$ cat src/rtl/pipeline_pkg.sv
// Shared pipeline definitions: operand/address widths, ALU opcodes and the
// control bundle carried from ID into EX.
package pipeline_pkg;

  localparam int DATA_W  = 32;
  localparam int ADDR_W  = 5;
  localparam int ALUOP_W = 4;

  typedef enum logic [ALUOP_W-1:0] {
    ALU_ADD  = 4'd0,
    ALU_SUB  = 4'd1,
    ALU_AND  = 4'd2,
    ALU_OR   = 4'd3,
    ALU_XOR  = 4'd4,
    ALU_SLL  = 4'd5,
    ALU_SRL  = 4'd6,
    ALU_SRA  = 4'd7,
    ALU_SLT  = 4'd8,
    ALU_SLTU = 4'd9,
    ALU_LUI  = 4'd10
  } alu_op_e;

  typedef struct packed {
    logic               reg_write;
    logic               mem_read;
    logic [ALUOP_W-1:0] alu_op;
  } id_ex_ctrl_t;

  // Register 0 is an ordinary register, so a match is a plain compare.
  function automatic logic addr_match(input logic [ADDR_W-1:0] a,
                                      input logic [ADDR_W-1:0] b);
    return (a == b);
  endfunction

endpackage

$ cat src/rtl/id_ex_stage_if.sv
// ID/EX stage bus: ID, register-file and write-back inputs plus EX outputs.
// With ID_EX_PERF_EN defined the bubble/flush counters are carried as well.
interface id_ex_stage_if;
  import pipeline_pkg::*;

  logic               id_valid;
  logic [ADDR_W-1:0]  id_rs1;
  logic [ADDR_W-1:0]  id_rs2;
  logic [ADDR_W-1:0]  id_rd;
  logic               id_reg_write;
  logic               id_mem_read;
  logic [DATA_W-1:0]  id_imm;
  logic [ALUOP_W-1:0] id_alu_op;
  logic [DATA_W-1:0]  rf_data_1;
  logic [DATA_W-1:0]  rf_data_2;
  logic               wb_we;
  logic [ADDR_W-1:0]  wb_addr;
  logic [DATA_W-1:0]  wb_data;
  logic               ex_stall;
  logic               flush;
  logic               ex_valid;
  logic [DATA_W-1:0]  ex_op1;
  logic [DATA_W-1:0]  ex_op2;
  logic [ADDR_W-1:0]  ex_rd;
  logic               ex_reg_write;
  logic               ex_mem_read;
  logic [DATA_W-1:0]  ex_imm;
  logic [ALUOP_W-1:0] ex_alu_op;
  logic               hazard_stall;
`ifdef ID_EX_PERF_EN
  logic [31:0]        perf_bubbles;
  logic [31:0]        perf_flushes;
`endif

  modport master (
    output id_valid, id_rs1, id_rs2, id_rd, id_reg_write, id_mem_read,
           id_imm, id_alu_op, rf_data_1, rf_data_2, wb_we, wb_addr, wb_data,
           ex_stall, flush,
`ifdef ID_EX_PERF_EN
    input  perf_bubbles, perf_flushes,
`endif
    input  ex_valid, ex_op1, ex_op2, ex_rd, ex_reg_write, ex_mem_read,
           ex_imm, ex_alu_op, hazard_stall
  );

  modport slave (
    input  id_valid, id_rs1, id_rs2, id_rd, id_reg_write, id_mem_read,
           id_imm, id_alu_op, rf_data_1, rf_data_2, wb_we, wb_addr, wb_data,
           ex_stall, flush,
`ifdef ID_EX_PERF_EN
    output perf_bubbles, perf_flushes,
`endif
    output ex_valid, ex_op1, ex_op2, ex_rd, ex_reg_write, ex_mem_read,
           ex_imm, ex_alu_op, hazard_stall
  );

endinterface

$ cat src/rtl/id_ex_stage_operand_bypass.sv
// Write-back bypass for one operand: a write landing on the capture edge is
// not yet visible on rf_data, so forward the write-back value instead.
module operand_bypass
  import pipeline_pkg::*;
(
  input  logic [ADDR_W-1:0] addr,
  input  logic [DATA_W-1:0] rf_data,
  input  logic              wb_we,
  input  logic [ADDR_W-1:0] wb_addr,
  input  logic [DATA_W-1:0] wb_data,
  output logic [DATA_W-1:0] op
);

  // Select write-back data on an address hit, else the register-file value.
  always_comb begin
    if (wb_we && addr_match(wb_addr, addr)) begin
      op = wb_data;
    end else begin
      op = rf_data;
    end
  end

endmodule

$ cat src/rtl/id_ex_stage.sv
// ID/EX pipeline register with write-back bypass, load-use bubble insertion,
// downstream stall and flush. Optional counters under ID_EX_PERF_EN.
module id_ex_stage
  import pipeline_pkg::*;
(
  input  logic         clock,
  input  logic         reset,
  id_ex_stage_if.slave bus
);

  logic [DATA_W-1:0] op1_s;
  logic [DATA_W-1:0] op2_s;
  logic              hazard_s;
  logic              bubble_s;
  logic              flush_s;

  logic              ex_valid_d, ex_valid_q;
  logic [DATA_W-1:0] ex_op1_d,   ex_op1_q;
  logic [DATA_W-1:0] ex_op2_d,   ex_op2_q;
  logic [ADDR_W-1:0] ex_rd_d,    ex_rd_q;
  logic [DATA_W-1:0] ex_imm_d,   ex_imm_q;
  id_ex_ctrl_t       ex_ctrl_d,  ex_ctrl_q;

  operand_bypass u_bypass_1 (
    .addr    (bus.id_rs1),
    .rf_data (bus.rf_data_1),
    .wb_we   (bus.wb_we),
    .wb_addr (bus.wb_addr),
    .wb_data (bus.wb_data),
    .op      (op1_s)
  );

  operand_bypass u_bypass_2 (
    .addr    (bus.id_rs2),
    .rf_data (bus.rf_data_2),
    .wb_we   (bus.wb_we),
    .wb_addr (bus.wb_addr),
    .wb_data (bus.wb_data),
    .op      (op2_s)
  );

  // Load-use detection; suppressed under ex_stall, which already freezes upstream.
  always_comb begin
    if (!reset && !bus.ex_stall && ex_valid_q && ex_ctrl_q.mem_read && bus.id_valid &&
        (addr_match(ex_rd_q, bus.id_rs1) || addr_match(ex_rd_q, bus.id_rs2))) begin
      hazard_s = 1'b1;
    end else begin
      hazard_s = 1'b0;
    end
  end

  assign flush_s  = !reset && !bus.ex_stall && bus.flush;
  assign bubble_s = hazard_s && !bus.flush;

  // Next EX register contents: reset > stall > flush > bubble > capture.
  always_comb begin
    ex_valid_d = ex_valid_q;
    ex_op1_d   = ex_op1_q;
    ex_op2_d   = ex_op2_q;
    ex_rd_d    = ex_rd_q;
    ex_imm_d   = ex_imm_q;
    ex_ctrl_d  = ex_ctrl_q;
    if (reset || flush_s) begin
      ex_valid_d = 1'b0;
      ex_op1_d   = '0;
      ex_op2_d   = '0;
      ex_rd_d    = '0;
      ex_imm_d   = '0;
      ex_ctrl_d  = '0;
    end else if (bus.ex_stall) begin
      ex_valid_d = ex_valid_q;
    end else if (bubble_s) begin
      ex_valid_d          = 1'b0;
      ex_ctrl_d.reg_write = 1'b0;
      ex_ctrl_d.mem_read  = 1'b0;
    end else begin
      ex_valid_d          = bus.id_valid;
      ex_op1_d            = op1_s;
      ex_op2_d            = op2_s;
      ex_rd_d             = bus.id_rd;
      ex_imm_d            = bus.id_imm;
      ex_ctrl_d.alu_op    = bus.id_alu_op;
      // Squashed ID slots must not carry live control into EX.
      ex_ctrl_d.reg_write = bus.id_valid && bus.id_reg_write;
      ex_ctrl_d.mem_read  = bus.id_valid && bus.id_mem_read;
    end
  end

  // EX pipeline register.
  always_ff @(posedge clock) begin
    ex_valid_q <= ex_valid_d;
    ex_op1_q   <= ex_op1_d;
    ex_op2_q   <= ex_op2_d;
    ex_rd_q    <= ex_rd_d;
    ex_imm_q   <= ex_imm_d;
    ex_ctrl_q  <= ex_ctrl_d;
  end

  assign bus.ex_valid     = ex_valid_q;
  assign bus.ex_op1       = ex_op1_q;
  assign bus.ex_op2       = ex_op2_q;
  assign bus.ex_rd        = ex_rd_q;
  assign bus.ex_imm       = ex_imm_q;
  assign bus.ex_reg_write = ex_ctrl_q.reg_write;
  assign bus.ex_mem_read  = ex_ctrl_q.mem_read;
  assign bus.ex_alu_op    = ex_ctrl_q.alu_op;
  assign bus.hazard_stall = hazard_s;

`ifdef ID_EX_PERF_EN
  logic [31:0] perf_bubbles_d, perf_bubbles_q;
  logic [31:0] perf_flushes_d, perf_flushes_q;

  // Event counters; both wrap naturally at 2^32.
  always_comb begin
    perf_bubbles_d = perf_bubbles_q;
    perf_flushes_d = perf_flushes_q;
    if (reset) begin
      perf_bubbles_d = 32'd0;
      perf_flushes_d = 32'd0;
    end else if (flush_s) begin
      perf_flushes_d = perf_flushes_q + 32'd1;
    end else if (bubble_s) begin
      perf_bubbles_d = perf_bubbles_q + 32'd1;
    end else begin
      perf_bubbles_d = perf_bubbles_q;
    end
  end

  // Counter registers.
  always_ff @(posedge clock) begin
    perf_bubbles_q <= perf_bubbles_d;
    perf_flushes_q <= perf_flushes_d;
  end

  assign bus.perf_bubbles = perf_bubbles_q;
  assign bus.perf_flushes = perf_flushes_q;
`endif

endmodule
$ cat src/flat_wrapper.sv
// flat-port wrapper written by rule: the top's interface ports become plain ports
module id_ex_stage_flat import pipeline_pkg::*;
  (clock, reset, bus_id_valid, bus_id_rs1, bus_id_rs2, bus_id_rd, bus_id_reg_write, bus_id_mem_read, bus_id_imm, bus_id_alu_op, bus_rf_data_1, bus_rf_data_2, bus_wb_we, bus_wb_addr, bus_wb_data, bus_ex_stall, bus_flush, bus_ex_valid, bus_ex_op1, bus_ex_op2, bus_ex_rd, bus_ex_reg_write, bus_ex_mem_read, bus_ex_imm, bus_ex_alu_op, bus_hazard_stall);
  id_ex_stage_if bus_i ();
  input  logic clock;
  input  logic reset;
  input wire logic [$bits(bus_i.id_valid)-1:0] bus_id_valid;
  input wire logic [$bits(bus_i.id_rs1)-1:0] bus_id_rs1;
  input wire logic [$bits(bus_i.id_rs2)-1:0] bus_id_rs2;
  input wire logic [$bits(bus_i.id_rd)-1:0] bus_id_rd;
  input wire logic [$bits(bus_i.id_reg_write)-1:0] bus_id_reg_write;
  input wire logic [$bits(bus_i.id_mem_read)-1:0] bus_id_mem_read;
  input wire logic [$bits(bus_i.id_imm)-1:0] bus_id_imm;
  input wire logic [$bits(bus_i.id_alu_op)-1:0] bus_id_alu_op;
  input wire logic [$bits(bus_i.rf_data_1)-1:0] bus_rf_data_1;
  input wire logic [$bits(bus_i.rf_data_2)-1:0] bus_rf_data_2;
  input wire logic [$bits(bus_i.wb_we)-1:0] bus_wb_we;
  input wire logic [$bits(bus_i.wb_addr)-1:0] bus_wb_addr;
  input wire logic [$bits(bus_i.wb_data)-1:0] bus_wb_data;
  input wire logic [$bits(bus_i.ex_stall)-1:0] bus_ex_stall;
  input wire logic [$bits(bus_i.flush)-1:0] bus_flush;
  output wire logic [$bits(bus_i.ex_valid)-1:0] bus_ex_valid;
  output wire logic [$bits(bus_i.ex_op1)-1:0] bus_ex_op1;
  output wire logic [$bits(bus_i.ex_op2)-1:0] bus_ex_op2;
  output wire logic [$bits(bus_i.ex_rd)-1:0] bus_ex_rd;
  output wire logic [$bits(bus_i.ex_reg_write)-1:0] bus_ex_reg_write;
  output wire logic [$bits(bus_i.ex_mem_read)-1:0] bus_ex_mem_read;
  output wire logic [$bits(bus_i.ex_imm)-1:0] bus_ex_imm;
  output wire logic [$bits(bus_i.ex_alu_op)-1:0] bus_ex_alu_op;
  output wire logic [$bits(bus_i.hazard_stall)-1:0] bus_hazard_stall;
  assign bus_i.id_valid = bus_id_valid;
  assign bus_i.id_rs1 = bus_id_rs1;
  assign bus_i.id_rs2 = bus_id_rs2;
  assign bus_i.id_rd = bus_id_rd;
  assign bus_i.id_reg_write = bus_id_reg_write;
  assign bus_i.id_mem_read = bus_id_mem_read;
  assign bus_i.id_imm = bus_id_imm;
  assign bus_i.id_alu_op = bus_id_alu_op;
  assign bus_i.rf_data_1 = bus_rf_data_1;
  assign bus_i.rf_data_2 = bus_rf_data_2;
  assign bus_i.wb_we = bus_wb_we;
  assign bus_i.wb_addr = bus_wb_addr;
  assign bus_i.wb_data = bus_wb_data;
  assign bus_i.ex_stall = bus_ex_stall;
  assign bus_i.flush = bus_flush;
  assign bus_ex_valid = bus_i.ex_valid;
  assign bus_ex_op1 = bus_i.ex_op1;
  assign bus_ex_op2 = bus_i.ex_op2;
  assign bus_ex_rd = bus_i.ex_rd;
  assign bus_ex_reg_write = bus_i.ex_reg_write;
  assign bus_ex_mem_read = bus_i.ex_mem_read;
  assign bus_ex_imm = bus_i.ex_imm;
  assign bus_ex_alu_op = bus_i.ex_alu_op;
  assign bus_hazard_stall = bus_i.hazard_stall;
  id_ex_stage u_core (.clock(clock), .reset(reset), .bus(bus_i));
endmodule
$ cat config.mk
export PLATFORM = ihp-sg13g2
export DESIGN_NAME = id_ex_stage_flat
export DESIGN_NICKNAME = d
export VERILOG_FILES = /design/src/rtl/pipeline_pkg.sv /design/src/rtl/id_ex_stage_if.sv /design/src/rtl/id_ex_stage_operand_bypass.sv /design/src/rtl/id_ex_stage.sv /design/src/flat_wrapper.sv
export SDC_FILE = /design/constraint.sdc
export NUM_CORES = 1
export LEC_CHECK = 0
export BUFFER_PORTS_ARGS = -buffer_cell sg13g2_buf_4
export CAP_MARGIN = 5
export CORE_AREA = 25 25 188 191
export CTS_CLUSTER_SIZE = 4
export DETAILED_ROUTE_END_ITERATION = 12
export DIE_AREA = 0 0 213 216
export GPL_TIMING_DRIVEN = 0
export PLACE_DENSITY = 0.79
export RECOVER_POWER = 100
export SLEW_MARGIN = 25
export SYNTH_ARGS = -nofsm -noshare
export SYNTH_HDL_FRONTEND = slang
export SYNTH_SLANG_ARGS = --single-unit
$ cat constraint.sdc
create_clock -name clock -period 1.7 [get_ports clock]
set_input_delay 0.425 -clock clock [delete_from_list [all_inputs] [get_ports clock]]
set_output_delay 0.425 -clock clock [all_outputs]
set_load 0.05 [all_outputs]
==> results.py, run 1 <==
metrics = {
    "run_status": {
        "outcome": "finished with violations",
        "failed_checks": "fanout limit",
    },
    "global_route": {
        "antenna_found_initial": 0,
        "gr-usage-all-layers_pct": 10.0,
        "grt_pass1_vias": 6444,
        "grt_pass1_wl_mm": 50.4,
        "grt.overflow.total": 0,
        "grt_start_max_net_pins": 17,
    },
    "cts": {
        "clkTransAtPathRegs_ns": 0.03,
        "ctsHoldBuffers": 0,
        "cts_tree": "built",
        "cts.sinks": 108,
        "cts_buffers": 17,
        "clock_latency_ns": 0.31,
        "ctsLongestPathBuffers": 2,
        "h-tree-depth": 4,
        "cts_root_buffer": "buf_8",
    },
    "floorplan": {
        "start_util_pct": 44.4,
        "rows": 43,
        "die_area_mm2": 0.0460,
        "core_mm2": 0.0264,
        "tap_cells": 0,
        "die_h_um": 216,
        "dieWidth_um": 213,
        "ios": 269,
    },
    "min_path": {
        "hold_depth": 2,
        "hold_class": "reg -> reg",
    },
    "timing": {
        "report.final.slew_viol_count": 0,
        "fin_ws_ns": 0.0886,
        "fin_crit_ns": 1.61,
        "finalCritPeriodShare_pct": 94.8,
        "finalSetupTns_ns": 0,
        "relSlewSlack_pct": 87.8,
        "max_freq_ghz": 0.621,
        "hold_viol": 0,
        "worst_pin_slew_ns": 0.307,
        "holdWs_ns": 0.313,
        "finClkSkew_ns": 0.0114,
        "drv_fanout": 1,
        "rsz0062_at_grt": "no",
        "setup_viol": 0,
    },
    "placed_design": {
        "port_buffers": 267,
        "pre_cts_ws_ns": -0.944,
        "globalplace.congestion": 0.585,
        "hpwl_mm": 30.1,
    },
    "drt": {
        "dr.first_iter.drc_count": 294,
        "postRouteWirelength_mm": 35.3,
        "drt_drc_violations_left": 0,
        "vias_per_cell": 5.50,
        "wl_per_cell_um": 31.3,
        "ant_nets": 0,
        "first_pass_iters": 5,
        "vias": 6199,
    },
    "layout": {
        "layout_common_cells": "buf_1 (212), buf_4 (163), and2_1 (150)",
        "utilization_pct": 64.2,
        "area_growth_pct": 44.6,
        "antenna_cells": 0,
        "drive_above_1_share_pct": 19.2,
        "final_common_cell": "buf_1",
        "fin_nets": 1285,
    },
    "critical_path": {
        "reg2regPathDepth": 10,
        "cp_data_arrival_time_ns": 1.80,
        "timing.critical_path.from_type": "primary input",
        "cp.required_ns": 1.89,
        "worstSetupPathType": "in -> reg",
        "end_kind": "flip-flop",
        "cp_max_fo": 8,
    },
    "synthesis": {
        "ys_seq_area_share_pct": 45.2,
        "syn_area_per_cell_um2": 17.4,
        "ys_ff_latch": 108,
        "netlist_area_mm2": 0.0117,
        "yosys_warnings": 1,
        "syn_inst": 672,
        "synth_cell_type_count": 25,
    },
    "flow_run": {
        "maxCapViolCount": 0,
    },
    "pwr": {
        "p_total_mw": 6.92,
        "ir_drop_mv": 15.4,
        "power_density_mw_per_mm2": 409,
        "p_leak_nw": 710,
    },
}
sequential cells by signal (all words and copies together) (netlist names):
name	count
u_core.bus.ex_mem_read	1
u_core.bus.ex_imm	32
u_core.bus.ex_rd	5
u_core.bus.ex_alu_op	4
u_core.bus.ex_op2	32
u_core.bus.ex_reg_write	1
u_core.bus.ex_valid	1
u_core.bus.ex_op1	32
final timing paths:
path,startpoint,end,slack [ns]
setup / recovery,bus_ex_stall,u_core.bus.ex_imm[18]$_SDFFE_PP0P_,0.09
hold / removal,u_core.bus.ex_valid$_SDFFE_PP0N_,u_core.bus.ex_valid$_SDFFE_PP0N_,0.31
setup reg to reg,u_core.bus.ex_mem_read$_SDFFE_PP0N_,u_core.bus.ex_imm[18]$_SDFFE_PP0P_,0.10
hold reg to reg,u_core.bus.ex_valid$_SDFFE_PP0N_,u_core.bus.ex_valid$_SDFFE_PP0N_,0.31
synthesized netlist by cell type:
| master | n | area [um^2] |
|---|---|---|
| nand4_1 | 2 | 21.8 |
| buf_1 | 54 | 392 |
| buf_16 | 6 | 272 |
| nand3_1 | 64 | 581 |
| xnor2_1 | 10 | 145 |
| a21o_1 | 1 | 12.7 |
| nor3_1 | 2 | 18.1 |
| a22oi_1 | 1 | 10.8 |
| nand2_1 | 5 | 36.3 |
| o21ai_1 | 68 | 617 |
| nand2b_1 | 1 | 9.07 |
| xor2_1 | 10 | 145 |
| buf_4 | 2 | 29.0 |
| and2_1 | 150 | 1360 |
| and4_1 | 2 | 29.0 |
| nor2b_1 | 1 | 9.07 |
| nor4_1 | 2 | 21.8 |
| a21oi_1 | 68 | 617 |
| mux2_1 | 100 | 1810 |
| nand3b_1 | 1 | 12.7 |
| tiehi | 1 | 7.26 |
| inv_1 | 2 | 10.9 |
| mux2_2 | 5 | 99.8 |
| dfrbpq_1 | 108 | 5290 |
| buf_8 | 6 | 142 |
cell families after synthesis:
group | count (synthesis) | synth area share, %
mux | 105 | 16.4
buf+inv | 70 | 7.22
xor+xnor | 20 | 2.48
flops | 108 | 45.2
simple gates | 230 | 17.9
other cells | 1 | 0.0620
compound gates | 138 | 10.7
critical path, stage by stage:
cell	delay [ns]
buf_4	0.07
nand3b_1	0.16
nor4_2	0.11
a22oi_1	0.10
buf_4	0.10
o21ai_1	0.14
buf_8	0.12
buf_8	0.08
buf_8	0.07
buf_1	0.21
mux2_1	0.21
where the power goes:
part	internal [mW]	total [mW]	switching, mW
logic	0.485	1.10	0.615
clock network	1.42	2.18	0.759
registers	3.60	3.64	0.0416
total	5.50	6.92	1.42
repair_timing:
action                                  in CTS  in global routing
setup buffers                                2                  0
endpoints found under the setup margin      53                 81
gates cloned                                 0                  0
gates resized for setup                     14                 14
pin swaps                                    1                  6
final cells by class:
class	instances	area, um^2
flip-flops and latches	108	5300
multi-input cells	493	5600
plain buffers	68	835
clock buffers	17	749
tie cells	108	784
inverters	2	10.9
fillers	1386	9450
clock inverters	4	21.8
repair buffers	327	3620
metrics by stage:
step	cells	cell area, um^2
5_1_grt	1127	16900
2_1_floorplan	779	12500
3_3_place_gp	1046	16400
3_5_place_dp	1104	16800
4_1_cts	1127	17700
6_report	1127	16900
layer usage:
layer,vias to the layer above,track usage (%),wire [um]
Metal2,2816,24.5,18200
Metal1,3205,-,-
Metal5,-,0,4
Metal4,2,0.318,1290
Metal3,176,16.1,15800
Note: power is estimated with default switching activity, not from simulation.
==> inputs of run 2 (changes only) <==
==> constraint.sdc (replaced) <==
create_clock -name clock -period 1.63 [get_ports clock]
set_input_delay 0.4075 -clock clock [delete_from_list [all_inputs] [get_ports clock]]
set_output_delay 0.4075 -clock clock [all_outputs]
set_load 0.05 [all_outputs]
==> run 2 against run 1 <==
The flow still finishes with violations (fanout limit). Register-to-register slack lost 0.02 ns. Hold slack lost 0.0088 ns. Total power grew 4.3%. Cell count is essentially flat. Core utilization grew 0.062 points. Global-route usage is essentially flat. Design area is essentially flat. Combinational power grew 5%. Clock skew is essentially flat. Sequential share of layout area is essentially flat. Sequential power grew 4%. Critical path type is now reg -> reg.
==> results.py, run 2 (same netlist as run 1, synthesis figures left out) <==
metrics = {
    "run_status": {
        "outcome": "finished with violations",
        "failed_checks": "fanout limit",
    },
    "cts": {
        "ctsHoldBuffers": 0,
        "cts.sinks": 108,
        "cts_buffers": 17,
        "clock_latency_ns": 0.30,
        "cts_root_buffer": "buf_8",
        "h-tree-depth": 4,
        "cts_tree": "built",
        "ctsLongestPathBuffers": 2,
        "clkTransAtPathRegs_ns": 0.03,
    },
    "global_route": {
        "grt_start_max_net_pins": 17,
        "grtUsagemetal3_pct": 16.2,
        "gr-usage-all-layers_pct": 10.0,
        "antenna_found_initial": 0,
        "top_usage_layer": "Metal2",
        "grt.overflow.total": 0,
        "grt_pass1_wl_mm": 50.4,
        "grt_pass1_vias": 6447,
        "grtUsagemetal2_pct": 24.5,
        "metal4_usage_pct": 0.318,
    },
    "critical_path": {
        "worstSetupPathType": "reg -> reg",
        "cp_data_arrival_time_ns": 1.74,
        "timing.critical_path.from_type": "flip-flop",
        "r2r-end": "u_core.bus.ex_op2[3]$_SDFFE_PP0P_",
        "endpoint": "u_core.bus.ex_op2[3]$_SDFFE_PP0P_",
        "regToRegSetupSlack_ns": 0.08,
        "cp-startpoint": "u_core.bus.ex_valid$_SDFFE_PP0N_",
        "reg2regPathDepth": 11,
        "r2r_start": "u_core.bus.ex_valid$_SDFFE_PP0N_",
        "cp_max_fo": 8,
        "cp.required_ns": 1.82,
        "end_kind": "flip-flop",
    },
    "timing": {
        "fin_ws_ns": 0.0802,
        "rsz0062_at_grt": "no",
        "finClkSkew_ns": 0.0112,
        "drv_fanout": 1,
        "worst_pin_slew_ns": 0.312,
        "finalCritPeriodShare_pct": 95.1,
        "setup_viol": 0,
        "hold_viol": 0,
        "finalSetupTns_ns": 0,
        "fin_crit_ns": 1.55,
        "max_freq_ghz": 0.645,
        "report.final.slew_viol_count": 0,
        "relSlewSlack_pct": 87.5,
    },
    "layout": {
        "area_growth_pct": 44.7,
        "fillers": 1384,
        "fin_nets": 1286,
        "antenna_cells": 0,
        "final_common_cell": "buf_1",
        "fin_cells": 1128,
        "utilization_pct": 64.2,
        "drive_above_1_share_pct": 19.4,
        "layout_common_cells": "buf_1 (210), buf_4 (161), and2_1 (150)",
    },
    "drt": {
        "ant_nets": 0,
        "vias_per_cell": 5.49,
        "dr.first_iter.drc_count": 313,
        "postRouteWirelength_mm": 35.4,
        "wl_per_cell_um": 31.4,
        "drt-metal2-wl_mm": 18.6,
        "wl_metal4_mm": 1.01,
        "vias": 6188,
        "drt_drc_violations_left": 0,
        "wl_metal3_mm": 15.8,
        "first_pass_iters": 4,
    },
    "floorplan": {
        "die_h_um": 216,
        "die_area_mm2": 0.0460,
        "tap_cells": 0,
        "dieWidth_um": 213,
        "rows": 43,
        "ios": 269,
        "core_mm2": 0.0264,
        "start_util_pct": 44.4,
    },
    "pwr": {
        "p_leak_nw": 710,
        "ir_drop_mv": 16.1,
        "p_total_mw": 7.21,
        "power_density_mw_per_mm2": 426,
    },
    "flow_run": {
        "maxCapViolCount": 0,
    },
    "min_path": {
        "hp-start": "bus_ex_stall",
        "hold_class": "in -> reg",
    },
    "placed_design": {
        "port_buffers": 267,
        "dpl.cell_count": 1104,
        "hpwl_mm": 30.1,
        "globalplace.congestion": 0.585,
        "pre_cts_ws_ns": -0.997,
    },
}
==> run 2: final cells by class <==
cell class | instances | area [um^2] | area share, %
buffer | 68 | 791 | 4.67
clock buffer | 17 | 749 | 4.42
clock inverter | 4 | 21.8 | 0.129
inverter | 2 | 10.9 | 0.0643
multi-input combinational | 493 | 5600 | 33.0
sequential | 108 | 5300 | 31.3
tie | 108 | 784 | 4.63
timing repair buffer | 328 | 3680 | 21.7
==> run 2: how the worst min path moves through the flow <==
stage | to | slack (ns) | depth (start not counted)
final | u_core.bus.ex_mem_read$_SDFFE_PP0N_ | 0.30 | 3
after global routing | u_core.bus.ex_mem_read$_SDFFE_PP0N_ | 0.29 | 3
after CTS | u_core.bus.ex_valid$_SDFFE_PP0N_ | 0.28 | 3
after detailed placement | u_core.bus.ex_valid$_SDFFE_PP0N_ | 0.32 | 2
after global placement | u_core.bus.ex_reg_write$_SDFFE_PP0N_ | 0.30 | 2
after floorplan | u_core.bus.ex_valid$_SDFFE_PP0N_ | 0.42 | 2
==> run 2: worst max-delay path, stage by stage (launching register included) <==
cell and delay [ns]:
dfrbpq_2 0.19, nand3b_1 0.15, nor4_2 0.11, a22oi_1 0.10
buf_4 0.10, o21ai_1 0.14, buf_8 0.12, buf_16 0.07
buf_16 0.09, buf_8 0.08, buf_4 0.12, mux2_1 0.17
==> run 2: routing by layer <==
metal   up-vias  share of wire, %
Metal4        2               2.8
Metal5        -             0.085
Metal1     3210                 -
Metal2     2827                53
Metal3      149                45
==> run 2: report_power, final <==
part / switching [mW] / internal, mW
registers: 0.0434 / 3.75
clock network: 0.788 / 1.48
logic: 0.644 / 0.508
==> run 2: timing repair <==
| action | CTS | global route |
|---|---|---|
| gates resized for setup | 22 | 14 |
| cloned | 0 | 0 |
| setup endpoints to repair | 80 | 78 |
| pin swaps | 4 | 5 |
| setup buffers | 2 | 1 |
==> run 2: through the flow <==
step / hold WS, ns / instance area [um^2]
2_1_floorplan: 0.420 / 12500
3_3_place_gp: 0.296 / 16400
3_5_place_dp: 0.315 / 16800
4_1_cts: 0.284 / 17700
5_1_grt: 0.288 / 16900
6_report: 0.304 / 16900
==> inputs of run 3 (changes only) <==
--- a/config.mk
+++ b/config.mk
@@ -7,12 +7,14 @@
 export LEC_CHECK = 0
 export BUFFER_PORTS_ARGS = -buffer_cell sg13g2_buf_4
 export CAP_MARGIN = 5
-export CORE_AREA = 25 25 188 191
+export CELL_PAD_IN_SITES_DETAIL_PLACEMENT = 0
+export CELL_PAD_IN_SITES_GLOBAL_PLACEMENT = 1
+export CORE_AREA = 25 25 198 201
 export CTS_CLUSTER_SIZE = 4
 export DETAILED_ROUTE_END_ITERATION = 12
-export DIE_AREA = 0 0 213 216
+export DIE_AREA = 0 0 223 226
 export GPL_TIMING_DRIVEN = 0
-export PLACE_DENSITY = 0.79
+export PLACE_DENSITY = 0.88
 export RECOVER_POWER = 100
 export SLEW_MARGIN = 25
 export SYNTH_ARGS = -nofsm -noshare
==> run 3 against run 2 <==
The flow still finishes with violations (fanout limit). Die area grew 9.5%. Count of clock-buffer cells in the layout is the same. Sequential share of layout area shrank 0.61 points. Global-route usage shrank 0.45 points. Sequential power is essentially flat. Worst setup slack lost 0.018 ns. Flip-flop and latch count is the same. Clock skew shrank 0.0040 ns. Non-clock buffer count grew 16. Via count shrank 0.99%. Clock power is essentially flat. Critical path depth shrank 4. Critical path type is now in -> out. Critical endpoint is now bus_hazard_stall. Largest cell class unchanged.
==> results.py, run 3 (same netlist as run 1, synthesis figures left out) <==
metrics = {
    "placed_design": {
        "globalplace.congestion": 0.565,
        "dpl.cell_count": 1104,
        "hpwl_mm": 30.6,
        "port_buffers": 267,
    },
    "pwr": {
        "p_leak_nw": 912,
        "p_comb_share_pct": 16.3,
        "clockPowerShare_pct": 31.4,
        "p_total_mw": 7.25,
        "power_density_mw_per_mm2": 420,
        "switching_share_pct": 20.5,
        "p_int_mw": 5.76,
        "seq_power_share_pct": 52.3,
        "ir_drop_mv": 8.72,
        "p_sw_mw": 1.49,
    },
    "floorplan": {
        "dieWidth_um": 223,
        "die_area_mm2": 0.0504,
        "start_util_pct": 39.1,
        "die_h_um": 226,
        "tap_cells": 0,
        "rows": 46,
        "core_mm2": 0.0300,
        "ios": 269,
    },
    "drt": {
        "first_pass_iters": 4,
        "drt_drc_violations_left": 0,
        "vias_per_cell": 5.36,
        "wl_per_cell_um": 31.9,
        "postRouteWirelength_mm": 36.6,
        "vias": 6127,
        "ant_nets": 0,
        "dr.first_iter.drc_count": 292,
    },
    "timing": {
        "finClkSkew_ns": 0.00721,
        "finalCritPeriodShare_pct": 96.2,
        "max_freq_ghz": 0.638,
        "fin_crit_ns": 1.57,
        "rsz0062_at_grt": "yes",
        "holdWs_ns": 0.305,
        "relSlewSlack_pct": 88.8,
        "worst_pin_slew_ns": 0.282,
        "hold_viol": 0,
        "drv_fanout": 1,
        "report.final.slew_viol_count": 0,
        "setup_viol": 0,
        "finalSetupTns_ns": 0,
    },
    "cts": {
        "clkTransAtPathRegs_ns": 0.03,
        "cts.sinks": 108,
        "h-tree-depth": 4,
        "cts_buffers": 17,
        "cts_tree": "built",
        "ctsLongestPathBuffers": 2,
        "clock_latency_ns": 0.31,
        "cts_root_buffer": "buf_8",
        "ctsHoldBuffers": 0,
    },
    "global_route": {
        "grt_pass1_vias": 6480,
        "grt.overflow.total": 0,
        "grt_pass1_wl_mm": 52.1,
        "gr-usage-all-layers_pct": 9.59,
        "metal4_usage_pct": 0.225,
        "grtUsagemetal3_pct": 15.7,
        "antenna_found_initial": 0,
        "top_usage_layer": "Metal2",
        "grtUsagemetal2_pct": 23.1,
        "grt_start_max_net_pins": 17,
    },
    "layout": {
        "drive_above_1_share_pct": 19.7,
        "final_common_cell": "buf_1",
        "fin_nets": 1302,
        "area_growth_pct": 47.5,
        "utilization_pct": 57.6,
        "fillers": 1706,
        "layout_common_cells": "buf_1 (218), buf_4 (167), and2_1 (150)",
        "fin_cells": 1144,
        "antenna_cells": 0,
    },
    "critical_path": {
        "end_kind": "output pin",
        "timing.critical_path.from_type": "primary input",
        "cp_data_arrival_time_ns": 1.16,
        "cp_max_fo": 6,
        "regToRegSetupSlack_ns": 0.08,
        "cp.required_ns": 1.22,
        "worstSetupPathType": "in -> out",
    },
    "flow_run": {
        "maxCapViolCount": 0,
    },
    "min_path": {
        "hold_class": "in -> reg",
    },
    "run_status": {
        "failed_checks": "fanout limit",
        "outcome": "finished with violations",
    },
}
## run 3: changes by cell type in the layout (fill, tap and decap cells not counted), sizes merged
| cell | before | now |
|---|---|---|
| buf | 413 | 429 |
## run 3: cell type report
cell class,instances,area [um^2],share of cell area (%)
buffer,68,835,4.83
clock buffer,17,749,4.34
clock inverter,4,21.8,0.126
inverter,2,10.9,0.0630
multi-input combinational,493,5590,32.4
sequential,108,5300,30.7
tie,108,784,4.54
timing repair buffer,344,3980,23.0
## run 3: critical path: stages
cell and delay (ns):
buf_4 0.07, nand3b_1 0.16, nor4_2 0.17, a22oi_1 0.09, buf_4 0.10, inv_1 0.04
buf_4 0.12
## run 3: stage by stage
step	setup WS, ns	area (um^2)
floorplan	0.0938	12500
global placement	-0.108	16400
detailed placement	-1.04	16800
CTS	0.0110	17700
global route	-0.0197	17300
finish	0.0622	17300
## run 3: power by group through the flow
stage | Clock, mW | Combinational (mW) | Sequential, mW
after floorplan | 0 | 0.444 | 4.03
after global placement | 0 | 1.16 | 3.83
after detailed placement | 0 | 1.22 | 3.83
after CTS | 2.33 | 1.24 | 3.80
after global routing | 2.42 | 1.27 | 3.80
final | 2.28 | 1.18 | 3.79
## run 3: worst paths after layout
check	from	cells past startpoint	end
worst max-delay path	bus_ex_stall	7	bus_hazard_stall
worst min-delay path	bus_ex_stall	3	u_core.bus.ex_valid$_SDFFE_PP0N_
worst max register to register	u_core.bus.ex_valid$_SDFFE_PP0N_	10	u_core.bus.ex_imm[27]$_SDFFE_PP0P_
worst min register to register	u_core.bus.ex_reg_write$_SDFFE_PP0N_	2	u_core.bus.ex_reg_write$_SDFFE_PP0N_
## run 3: per-layer routing
layer,part of all wire [%],up-vias,routed length (um)
Metal1,-,3239,-
Metal2,52,2793,19200
Metal3,45,95,16600
Metal4,2.1,0,757
Metal5,0,-,0
## run 3: what timing repair did
item,CTS,global route
resized for setup,29,17
hold endpoints to repair,0,0
pin swaps,4,4
endpoints found under the setup margin,93,89
setup buffers,2,17
